<file path="src/rtl/level_sensor_pkg.sv">
// Shared types and constants for the tank level-sensor conditioner.
package level_sensor_pkg;

  typedef enum logic [1:0] {
    INIT    = 2'd0,
    NORMAL  = 2'd1,
    SUSPECT = 2'd2,
    FAULT   = 2'd3
  } cond_state_t;

  // Both switches reported wet: the pump FSM reads this as "both pumps off".
  localparam logic [1:0] SAFE_LEVELS    = 2'b11;
  // Upper wet while lower dry cannot happen physically.
  localparam logic [1:0] INVALID_LEVELS = 2'b10;

  localparam int SENSOR_I = 0;
  localparam int SENSOR_S = 1;

endpackage

</file>
<file path="src/rtl/level_sensor_conditioner_debouncer.sv">
// One float switch: two-flop synchroniser followed by a debounce counter.
// In init_mode the debounced bit simply follows the synchroniser and the
// counter measures how long the bit has been stable (saturating).
module sensor_debouncer #(
  parameter int unsigned DEBOUNCE_CYCLES = 16
) (
  input  logic clock,
  input  logic reset,
  input  logic raw,
  input  logic init_mode,
  output logic deb,
  output logic stable
);

  localparam int unsigned CW = $clog2(DEBOUNCE_CYCLES);
  localparam logic [CW-1:0] CNT_LAST = CW'(DEBOUNCE_CYCLES - 1);

  logic          sync_meta;
  logic          sync;
  logic [CW-1:0] cnt;

  // Bring the asynchronous switch into the clock domain.
  always_ff @(posedge clock or posedge reset) begin
    if (reset) begin
      sync_meta <= 1'b0;
      sync      <= 1'b0;
    end else begin
      sync_meta <= raw;
      sync      <= sync_meta;
    end
  end

  // Debounce counter and debounced bit; stability tracking while priming.
  always_ff @(posedge clock or posedge reset) begin
    if (reset) begin
      deb <= 1'b0;
      cnt <= '0;
    end else if (init_mode) begin
      deb <= sync;
      if (sync != deb) begin
        cnt <= '0;
      end else if (cnt != CNT_LAST) begin
        cnt <= cnt + 1'b1;
      end
    end else if (sync == deb) begin
      cnt <= '0;
    end else if (cnt == CNT_LAST) begin
      deb <= sync;
      cnt <= '0;
    end else begin
      cnt <= cnt + 1'b1;
    end
  end

  assign stable = (sync == deb) && (cnt == CNT_LAST);

endmodule

</file>
<file path="src/rtl/level_sensor_conditioner.sv">
// Conditions the lower (I) and upper (S) float switches for the pump FSM:
// synchronise, debounce, and latch a fault on a persistent "upper wet,
// lower dry" pattern. Outputs the safe pattern while priming or faulted.
//
// state   | meaning
// INIT    | priming: waiting for both switches to be stable
// NORMAL  | debounced levels passed through
// SUSPECT | invalid pattern seen, timing how long it persists
// FAULT   | invalid pattern persisted; held until fault_clear
module level_sensor_conditioner #(
  parameter int unsigned DEBOUNCE_CYCLES = 16,
  parameter int unsigned FAULT_CYCLES    = 64
) (
  input  logic       clock,
  input  logic       reset,
  input  logic [1:0] raw_sensors,
  input  logic       fault_clear,
  output logic [1:0] level_sensors,
  output logic       sensor_valid,
  output logic       sensor_fault
);

  import level_sensor_pkg::*;

  localparam int unsigned FCW = $clog2(FAULT_CYCLES);
  // The transition edge is the one on which the counter reaches FAULT_CYCLES-1.
  localparam logic [FCW-1:0] FCNT_PRE_LAST = FCW'(FAULT_CYCLES - 2);

  cond_state_t    state, state_next;
  logic [FCW-1:0] fcnt, fcnt_next;
  logic [1:0]     deb;
  logic [1:0]     stable;
  logic           init_mode;

  assign init_mode = (state_next == INIT);

  sensor_debouncer #(.DEBOUNCE_CYCLES(DEBOUNCE_CYCLES)) u_deb_i (
    .clock     (clock),
    .reset     (reset),
    .raw       (raw_sensors[SENSOR_I]),
    .init_mode (init_mode),
    .deb       (deb[SENSOR_I]),
    .stable    (stable[SENSOR_I])
  );

  sensor_debouncer #(.DEBOUNCE_CYCLES(DEBOUNCE_CYCLES)) u_deb_s (
    .clock     (clock),
    .reset     (reset),
    .raw       (raw_sensors[SENSOR_S]),
    .init_mode (init_mode),
    .deb       (deb[SENSOR_S]),
    .stable    (stable[SENSOR_S])
  );

  // State register and fault-persistence counter.
  always_ff @(posedge clock or posedge reset) begin
    if (reset) begin
      state <= INIT;
      fcnt  <= '0;
    end else begin
      state <= state_next;
      fcnt  <= fcnt_next;
    end
  end

  // Next-state logic for priming, suspicion timing and fault latching.
  always_comb begin
    state_next = state;
    fcnt_next  = fcnt;
    case (state)
      INIT: begin
        if (&stable) state_next = NORMAL;
      end
      NORMAL: begin
        if (deb == INVALID_LEVELS) begin
          state_next = SUSPECT;
          fcnt_next  = '0;
        end
      end
      SUSPECT: begin
        fcnt_next = fcnt + 1'b1;
        if (deb != INVALID_LEVELS) begin
          state_next = NORMAL;
        end else if (fcnt == FCNT_PRE_LAST) begin
          state_next = FAULT;
        end
      end
      FAULT: begin
        if (fault_clear && (deb != INVALID_LEVELS)) state_next = NORMAL;
      end
      default: state_next = INIT;
    endcase
  end

  // Registered outputs; the safe pattern is shown unless levels are trusted.
  always_ff @(posedge clock or posedge reset) begin
    if (reset) begin
      level_sensors <= SAFE_LEVELS;
      sensor_valid  <= 1'b0;
      sensor_fault  <= 1'b0;
    end else begin
      sensor_valid  <= (state == NORMAL) || (state == SUSPECT);
      sensor_fault  <= (state == FAULT);
      level_sensors <= ((state == NORMAL) || (state == SUSPECT)) ? deb : SAFE_LEVELS;
    end
  end

endmodule

</file>
<file path="config.mk">
export PLATFORM = ihp-sg13g2
export DESIGN_NAME = level_sensor_conditioner
export DESIGN_NICKNAME = d
export VERILOG_FILES = /design/src/rtl/level_sensor_pkg.sv /design/src/rtl/level_sensor_conditioner_debouncer.sv /design/src/rtl/level_sensor_conditioner.sv
export SDC_FILE = /design/constraint.sdc
export NUM_CORES = 1
export LEC_CHECK = 0
export BUFFER_PORTS_ARGS = -buffer_cell sg13g2_buf_2
export CAP_MARGIN = 20
export CORE_MARGIN = 22
export CORE_UTILIZATION = 52
export CTS_CLUSTER_SIZE = 4
export DETAILED_ROUTE_END_ITERATION = 10
export PLACE_DENSITY = 0.76
export SETUP_SLACK_MARGIN = 0.1
export SYNTH_ARGS = -nofsm -noshare
export SYNTH_HDL_FRONTEND = slang
export SYNTH_SLANG_ARGS = --single-unit
export TNS_END_PERCENT = 10
</file>
<file path="constraint.sdc">
create_clock -name clock -period 0.9 [get_ports clock]
set_input_delay 0 -clock clock [delete_from_list [all_inputs] [get_ports clock]]
set_output_delay 0 -clock clock [all_outputs]
set_load 0.005 [all_outputs]
</file>
== After elaboration in Yosys (flattened, before gate mapping) ==
Cells that the tools add are included.

* Output and inout port bits: 4
* Word-level logic and storage cells: 73
* Bits in registers: 26

* Multiplexer cells: 25
* Equality and inequality tests: 19
* $add $sub $neg: 3
* Reduce and logical (&&, ||, !) cells: 13

{| class="wikitable"
|+ Operators by type and width
! operator !! count
|-
| $mux W4 || 10
|-
| $mux W2 || 6
|-
| $pmux W6 S2 || 1
|-
| $add A4 B1 Y4 const B || 2
|-
| $eq A4 B4 Y1 const B || 2
|-
| $ne A2 B2 Y1 const B || 4
|-
| $ne A4 B4 Y1 const B || 2
|-
| $pmux W2 S4 || 1
|-
| $reduce_and A2 Y1 || 4
|-
| $add A6 B1 Y6 const B || 1
|-
| $eq A2 B2 Y1 const B || 3
|-
| $eq A6 B6 Y1 const B || 1
|-
| $mux W1 || 6
|-
| $mux W6 || 1
|-
| $ne A3 B1 Y1 const B || 2
|-
| $reduce_bool A2 Y1 || 3
|-
| $logic_not A2 Y1 || 2
|-
| $logic_and A1 B1 Y1 || 3
|-
| $eq A1 B1 Y1 || 2
|-
| $eq A2 B1 Y1 const B || 1
|-
| $ne A1 B1 Y1 || 2
|-
| $logic_or A1 B1 Y1 || 1
|}

== Depth between registers and ports, before layout ==
Gate-level depths: netlist of the first run.

* Word-level depth: 8
* Depth in mapped cells: 5

== Modules after synthesis ==
Synthesis of the first run repeated with hierarchy kept, for this count alone.

* Cell total of the unflattened synthesis: 124
* Area, all modules: 2269.7 um^2

{| class="wikitable"
|+ Modules (own cells, without submodules)
! module !! cells each !! area an instance (um^2) !! times used
|-
| sensor_debouncer || 30 || 578.8 || 2
|-
| level_sensor_conditioner || 64 || 1112.2 || 1
|}

== Least setup slack after synthesis of the first run ==
Ideal clock, no wire load.

* Path kind: reg2reg
* Start point: register u_deb_i.cnt[0]
* End point: register u_deb_i.cnt[0]
* Data required time: 0.770 ns
* Path slack: 0.042 ns
* Stages on the path, launching flop included: 5
* Path buffers: 0
* Arrival: 0.728 ns
* Clock period less this slack: 0.858 ns
* Cell sequence: dfrbpq_1 -> nand4_1 -> or2_1 -> or4_1 -> o21ai_1

* Word-level cells in the longest chain between the ends: 7
* Elaborated cells on any way between the ends: 14

{| class="wikitable"
|+ Ends and longest elaborated chain
! what !! RTL line !! source
|-
| start: declaration || level_sensor_conditioner_debouncer.sv:20 || <nowiki>logic [CW-1:0] cnt;</nowiki>
|-
| start signal: assignment || level_sensor_conditioner_debouncer.sv:43 || <nowiki>cnt <= cnt + 1'b1;</nowiki>
|-
| start signal: assignment || level_sensor_conditioner_debouncer.sv:51 || <nowiki>cnt <= cnt + 1'b1;</nowiki>
|-
| $eq A4 B4 Y1 || level_sensor_conditioner_debouncer.sv:47, level_sensor_conditioner_debouncer.sv:55 ||
|-
| $logic_and A1 B1 Y1 || level_sensor_conditioner_debouncer.sv:55 || <nowiki>assign stable = (sync == deb) && (cnt == CNT_LAST);</nowiki>
|-
| $reduce_and A2 Y1 || level_sensor_conditioner.sv:72 || <nowiki>if (&stable) state_next = NORMAL;</nowiki>
|-
| $mux W2 || level_sensor_conditioner.sv:72 ||
|-
| $pmux W2 S4 || level_sensor_conditioner.sv:70 || <nowiki>case (state)</nowiki>
|-
| $logic_not A2 Y1 || level_sensor_conditioner.sv:35 || <nowiki>assign init_mode = (state_next == INIT);</nowiki>
|-
| $ne A3 B1 Y1 (no line) / $mux W4 (equally long branches) || n/a ||
|}

Several ways; a longest one is shown, not always the timed one. The select of a mux whose other input is x is not followed.
A chain may end at the register's enable or synchronous reset.

== Final worst setup path of the first run ==
* Start point: register u_deb_s.sync
* End point: register u_deb_i.cnt[2]

* Word-level cells in the longest chain between the ends: 7
* Elaborated cells on any way between the ends: 8

{| class="wikitable"
|+ Ends and longest elaborated chain
! what !! RTL line !! source
|-
| start: declaration || level_sensor_conditioner_debouncer.sv:19 || <nowiki>logic sync;</nowiki>
|-
| start signal: assignment || level_sensor_conditioner_debouncer.sv:29 || <nowiki>sync <= sync_meta;</nowiki>
|-
| $eq A1 B1 Y1 (*) || level_sensor_conditioner_debouncer.sv:55 ||
|-
| $logic_and A1 B1 Y1 (*) || level_sensor_conditioner_debouncer.sv:55 ||
|-
| $reduce_and A2 Y1 (*) || level_sensor_conditioner.sv:72 ||
|-
| $mux W2 (*) || level_sensor_conditioner.sv:72 ||
|-
| $pmux W2 S4 (*) || level_sensor_conditioner.sv:70 ||
|-
| $logic_not A2 Y1 (*) || level_sensor_conditioner.sv:35 ||
|-
| $ne A3 B1 Y1 (no line) / $mux W4 (equally long branches) || n/a ||
|}

Every way passes the cells marked *; elsewhere a longest branch is shown, timed or not.

==> results of run 1 <==
-- sequential cells by signal (all words and copies together) (netlist names) --
signal	cells
u_deb_i.deb	1
u_deb_s.deb	1
u_deb_s.cnt	4
state	2
level_sensors	2
u_deb_i.cnt	4
u_deb_s.sync_meta	1
u_deb_s.sync	1
u_deb_i.sync_meta	1
u_deb_i.sync	1
sensor_valid	1
sensor_fault	1
fcnt	6
-- repair_timing --
item,4_1_cts,5_1_grt
gates resized for setup,6,12
hold buffers,2,0
setup buffers,6,3
endpoints found under the setup margin,17,19
pin swaps,9,21
endpoints found under the hold margin,2,0
-- power groups by stage --
| stage | Combinational [µW] | Sequential [µW] | Clock, µW |
|---|---|---|---|
| final | 142 | 1630 | 344 |
| after detailed placement | 125 | 1660 | 0 |
| after floorplan | 71.4 | 1660 | 0 |
| after global routing | 154 | 1630 | 389 |
| after CTS | 134 | 1630 | 346 |
| after global placement | 119 | 1660 | 0 |
-- routing by layer --
layer,track usage [%],share of wire [%],routed length (µm)
Metal4,0,1.4,42
Metal3,6.181,42,1271
Metal2,10.53,57,1747
Metal5,0,0,0
-- worst min-delay path: stages --
cell	delay (ns)
buf_2	0.06
o21ai_1	0.07
a22oi_1	0.09
inv_1	0.04
-- cell usage after synthesis --
master	n	area, µm²
nand3_1	7	63.50
buf_2	1	9.072
or2_1	1	9.072
a21oi_1	1	9.072
nor2_2	1	10.89
dfrbpq_1	26	1274
nand2_1	4	29.03
nor3_1	3	27.22
or4_1	1	14.52
a22oi_1	1	10.85
o21ai_1	12	108.9
xnor2_1	6	87.09
nand3b_1	2	25.40
inv_1	9	48.99
mux2_1	2	36.29
a21o_1	3	38.10
buf_8	1	23.59
nor2_1	8	58.06
xor2_1	5	72.58
and2_1	1	9.072
nor3_2	1	16.33
nand4_1	5	54.43
and4_1	1	14.52
nor2b_2	1	12.70
nand2b_1	1	9.072
nor2b_1	4	36.29
-- path summary, 6_finish.rpt --
kind                              startpoint        endpoint  slack (ns)
hold reg to reg            u_deb_i.sync_meta    u_deb_i.sync        0.21
setup / recovery                u_deb_s.sync  u_deb_i.cnt[2]       0.002
hold / removal                   fault_clear        state[1]        0.08
min in group asynchronous              reset     u_deb_s.deb        0.14
setup reg to reg                u_deb_s.sync  u_deb_i.cnt[2]       0.002
max in group asynchronous              reset         fcnt[1]        0.55
-- final cells by class --
cell class / instances / area (µm²)
inverters: 9 / 48.99
clock inverters: 2 / 10.89
multi-input cells: 71 / 772.9
fillers: 176 / 1363
clock buffers: 5 / 45.36
repair buffers: 35 / 301.2
flip-flops and latches: 26 / 1290
-- logic make-up after synthesis --
family	after synthesis	synth area share, %
simple gates	41	18.50
flops	26	60.41
compound gates	17	7.916
xor+xnor	11	7.573
buf+inv	11	3.873
mux	2	1.721
-- metrics by stage --
| stage | TNS [ns] | setup WS, ns | power (µW) | instances | hold slack, ns |
|---|---|---|---|---|---|
| CTS | 0 | 0.04473 | 2109 | 145 | 0.04269 |
| floorplan | 0 | 0.04654 | 1734 | 108 | 0.03223 |
| detailed placement | -0.01145 | -0.01145 | 1782 | 130 | 0.09154 |
| global placement | 0 | 0.04699 | 1774 | 130 | 0.09164 |
| global route | -0.2584 | -0.04469 | 2176 | 148 | 0.06602 |
| finish | 0 | 0.002378 | 2119 | 148 | 0.08080 |
==> out/results.tsv, run 1 <==
metric	value	unit
total wire length	3.060	mm
Final Setup Violations	0	
Seq cells post-synth	26	
crit path cell chain	xor2_1, buf_1, nor2_2, or4_1, o21ai_1	
GRT Util Overall	4.035	%
Netlist cell types	26	
crit path max fanout	3	
delay-heaviest family, CP	simple AND/OR/NAND/NOR gates	
CTS Buffer Depth	2	
Design Area, Final	2469	µm²
vias	849	
Seq/Total Area, Yosys	60.41	%
Final nets	153	
share of cells above drive strength 1	25.00	%
DRT Pass-1 Iters	4	
row count	16	
synthesized net count	113	
Root Driver	buf_2	
Clock Power Share	16.2	%
Levels on crit path	5	
period utilization	99.74	%
Final Max Slew Viols	0	
Placer Congestion	0.4872	
Die Span Y	107.7	µm
peak supply drop	0.004041	V
Die ar.	11590	µm²
Switching Share	14.97	%
Detailed Place HPWL	2.211	mm
vias in the first global route	869	
first-pass GRT wire length	4.975	mm
Initial Util	55.02	%
vias per inst	5.736	
FF-to-FF path depth	5	
Least-Margin Pin Slew	0.1910	ns
CP bufs+invs	1	
syn avg cell area	19.52	µm²
Setup Crit Path Kind	reg2reg	
I/O Buffers	8	
most common cell after layout, fill and taps aside	buf_2	
Area growth syn-to-layout	17.13	%
grt ovf	0	
outcome	finished clean	
static leakage	0.09954	µW
initial antenna violation count	0	
P_int	1801	µW
# H-tree levels	2	
Layout Skew	0.009016	ns
Initial DRC Count	54	
Worst-Skew Late Latency	0.20	ns
min Tclk post-route	0.8976	ns
Arr. time, crit path	0.97	ns
number of CTS-inserted buffers	5	
RSZ-0062 raised after global routing	yes	
Crit-path slowest cell	dfrbpq_1	
NetSw	317.2	µW
die width	107.7	µm
FMAX	1114	MHz
Max Cap Viol	0	
Area after DPL	2270	µm²
hold path cells	4	
Worst-path clk slew	0.08	ns
final core occ	64.44	%
DRT antenna net count	0	
# Taps	0	
final hold viol count	0	
largest net degree at the start of global routing	9	
core area	3832	µm²
I/O pin cnt	9	
pwr dens	858.0	nW/µm²
slew margin rel.	92.38	%
CP required	0.97	ns
critical path endpoint category	flop	
DR DRC count	0	
routed len/inst	20.68	µm
crit path launch type	flop	
warnings from Yosys	1	
clock tree sinks	26	
combinational share of power	6.7	%
part of the power in registers	77.1	%
area of the mapped netlist	2108	µm²
maximum single-stage delay on the critical path	0.22	ns
TritonCTS clock tree	done	
Min-Delay Path Class	in2reg	
max-fanout violation count	0	
Mapped Cells	108	
most frequent cells in the layout	21 x buf_2, 17 x dfrbpq_1, 17 x buf_1	
Antenna Cells	0	
Note: power is estimated with default switching activity, not from simulation.
==> inputs of run 2 (changes only) <==
ABC_AREA = 1   (was unset)
CORE_UTILIZATION = 45   (was 52)
PLACE_DENSITY = 0.67   (was 0.76)
==> run 2 against run 1 <==
Effect of this change: the flow now finishes with violations (negative setup slack); worst setup slack worse by 0.075 ns; sequential power is 33% higher; power increased by 70%; area after synthesis is 2.2% higher; largest power group unchanged; cell area increased by 4.3%; count of clock-buffer cells in the layout unchanged; critical endpoint unchanged; global-route usage is 0.38 points lower; critical path type unchanged; critical path depth up 2; highest routed layer unchanged.
==> out/results.tsv, run 2 <==
metric	value	unit	change
vias in the first global route	867		-0.23%
dpl ws	-0.06885	ns	-0.05740 ns
peak supply drop	0.008796	V	+120%
Max Cap Viol	0		unchanged
synthesized net count	135		+19%
Final Power	3612	µW	+70%
Synth top cells by count	26 x dfrbpq_1, 26 x inv_1, 20 x nand2_1		
Seq cells post-synth	26		unchanged
Metal4 WL	65	µm	+55%
# H-tree levels	2		unchanged
core area	4670	µm²	+22%
fillers	247		+40%
share of cells above drive strength 1	34.52	%	+9.5 points
syn avg cell area	16.57	µm²	-15%
DRT Pass-1 Iters	4		unchanged
Multi-input gate area	803.8	µm²	+4.0%
GRT Util Overall	3.656	%	-0.38 points
Least-Margin Pin Slew	0.1888	ns	-0.002250 ns
Yosys top cell area share	59.14	%	-1.3 points
static leakage	0.1466	µW	+47%
Top Registers	fcnt: 6 flops, u_deb_i.cnt: 4 flops, u_deb_s.cnt: 4 flops		
grt ovf	0		unchanged
Setup Crit Path Kind	reg2reg		
Final Setup Violations	9		+9
initial antenna violation count	0		unchanged
number of CTS-inserted buffers	5		unchanged
Detailed Place HPWL	2.324	mm	+5.1%
vias	893		+5.2%
dominant cell type by area after synthesis	dfrbpq_1		
clock tree sinks	26		unchanged
Initial DRC Count	43		-20%
DRT antenna net count	0		unchanged
pwr dens	1402	nW/µm²	+63%
Final nets	173		+13%
RSZ-0062 raised after global routing	yes		
# Taps	0		unchanged
CTS Buffer Depth	2		unchanged
vias per inst	5.315		-7.3%
Area growth syn-to-layout	19.63	%	
critical path endpoint category	flop		
period utilization	108.0	%	+8.3 points
warnings from Yosys	1		unchanged
failing checks	negative setup slack		
CP required	0.99	ns	+0.02 ns
most common cell after layout, fill and taps aside	inv_1		
Die Span Y	113.2	µm	+5.1%
die width	113.2	µm	+5.1%
Min-Delay Path Class	in2async		
slew margin rel.	92.47	%	about the same
Worst-Skew Late Latency	0.21	ns	about the same
max-fanout violation count	0		unchanged
area of the mapped netlist	2154	µm²	+2.2%
Root Driver	buf_2		
largest reg by FF count	fcnt		
final hold viol count	0		unchanged
Metal3 WL	1.232	mm	-3.1%
Antenna Cells	0		unchanged
register area	1285	µm²	-0.42%
outcome	finished with violations		
Placer Congestion	0.4657		-4.4%
Largest register FFs	6		unchanged
Final Max Slew Viols	0		unchanged
maximum single-stage delay on the critical path	0.21	ns	about the same
Area after DPL	2379	µm²	+4.8%
total wire length	3.116	mm	+1.8%
Metal2 WL	1.818	mm	+4.1%
first-pass GRT wire length	4.953	mm	-0.44%
final worst slack	-0.07235	ns	-0.07473 ns
CP bufs+invs	0		-1
I/O pin cnt	9		unchanged
min Tclk post-route	0.9723	ns	+0.07473 ns
Synth Flop Type	dfrbpq_1		
Netlist cell types	19		-27%
Initial Util	46.11	%	-8.9 points
Layout Skew	0.007717	ns	-0.001299 ns
crit path max fanout	4		+1
Mapped Cells	130		+20%
Worst-path clk slew	0.08	ns	about the same
Die ar.	12810	µm²	+10%
DR DRC count	0		unchanged
routed len/inst	18.55	µm	-10%
crit path launch type	flop		
Min Hold Slack	0.1053	ns	+0.02447 ns
delay-heaviest family, CP	simple AND/OR/NAND/NOR gates		
Crit-path slowest cell	dfrbpq_2		
row count	18		+2
FMAX	1028	MHz	-7.7%
Arr. time, crit path	1.07	ns	+0.10 ns
I/O Buffers	8		unchanged
Design Area, Final	2576	µm²	+4.3%
TritonCTS clock tree	done		
final core occ	55.17	%	-9.3 points
largest net degree at the start of global routing	9		unchanged
Seq/Total Area, Yosys	59.14	%	-1.3 points
most frequent cells in the layout	24 x inv_1, 20 x dfrbpq_1, 18 x buf_2		
Synth area leaders	dfrbpq_1 59%, nand2_1 6.7%, inv_1 6.6%, nand2_2 5.1%, a21oi_1 3.4%		
crit path cell chain	xor2_1, nor2_1, nand3_1, nand3_1, nand2_2, nand2_1, nand2_1		
[run 2: cell count changes in the layout (fill, tap and decap cells not counted), sizes merged, moves of 3 or more]
cell | previous run | this run
buf | 38 | 33
o21ai | 12 | 4
nand2b | 1 | 4
a21oi | 1 | 8
nand2 | 4 | 30
nand3 | 7 | 4
xnor2 | 6 | 2
a21o | 3 | 0
nor2b | 5 | 2
nand4 | 5 | 2
inv | 11 | 29
[run 2: power by group]
part,internal [µW],switching [µW]
Sequential,2030,130
Clock,118,230
Combinational,486,614
[run 2: final timing paths]
check	slack [ns]	from	cells after the start	endpoint
max in group asynchronous	0.53	reset	3	u_deb_i.cnt[3]
worst min register to register	0.20	u_deb_i.sync_meta	0	u_deb_i.sync
worst max-delay path	-0.07	u_deb_i.deb	7	u_deb_i.cnt[2]
worst min-delay path	0.11	reset	2	fcnt[0]
worst max register to register	-0.07	u_deb_i.deb	7	u_deb_i.cnt[2]
min in group clock	0.20	u_deb_i.sync_meta	0	u_deb_i.sync
[run 2: what timing repair did]
item,in CTS,in global routing
setup buffers,0,0
setup endpoints to repair,15,16
pin swaps,8,7
hold buffers,3,0
endpoints found under the hold margin,3,0
resized for setup,16,10
[run 2: kinds of logic (layout without fill, tap and decap cells)]
logic type,after synthesis,after routing,share of synthesized area (%)
XOR/XNOR,6,6,4.044
flip-flops,26,26,59.14
buffers and inverters,27,65,6.908
multiplexers,1,1,0.9267
AND/OR/NAND/NOR,58,58,23.93
AO/OA/AOI/OAI,12,12,5.055
[run 2: per-layer routing]
metal / GRT usage [%] / share of wire [%] / up-vias
Metal1: - / - / 494
Metal2: 10.15 / 58 / 380
Metal3: 5.152 / 40 / 19
Metal4: 0 / 2.1 / 0
Metal5: 0 / 0 / -
[run 2: metrics by stage]
step | setup TNS (ns) | cells
global placement | 0 | 158
CTS | -0.4911 | 168
detailed placement | -0.4315 | 158
floorplan | 0 | 130
finish | -0.5429 | 168
global route | -1.335 | 168
[run 2: area by class of cell]
cell class | count | share of cell area [%]
Inverter | 27 | 6.056
Sequential cell | 26 | 49.86
Clock inverter | 2 | 0.4225
Multi-Input combinational cell | 77 | 31.20
Timing Repair Buffer | 31 | 10.70
Clock buffer | 5 | 1.761
[run 2: worst reg2reg max path, delay by kind of cell (launching register included)]
kind | cells | stage delay [ns]
flip-flops | 1 | 0.21
AND/OR/NAND/NOR | 6 | 0.55
XOR/XNOR | 1 | 0.11
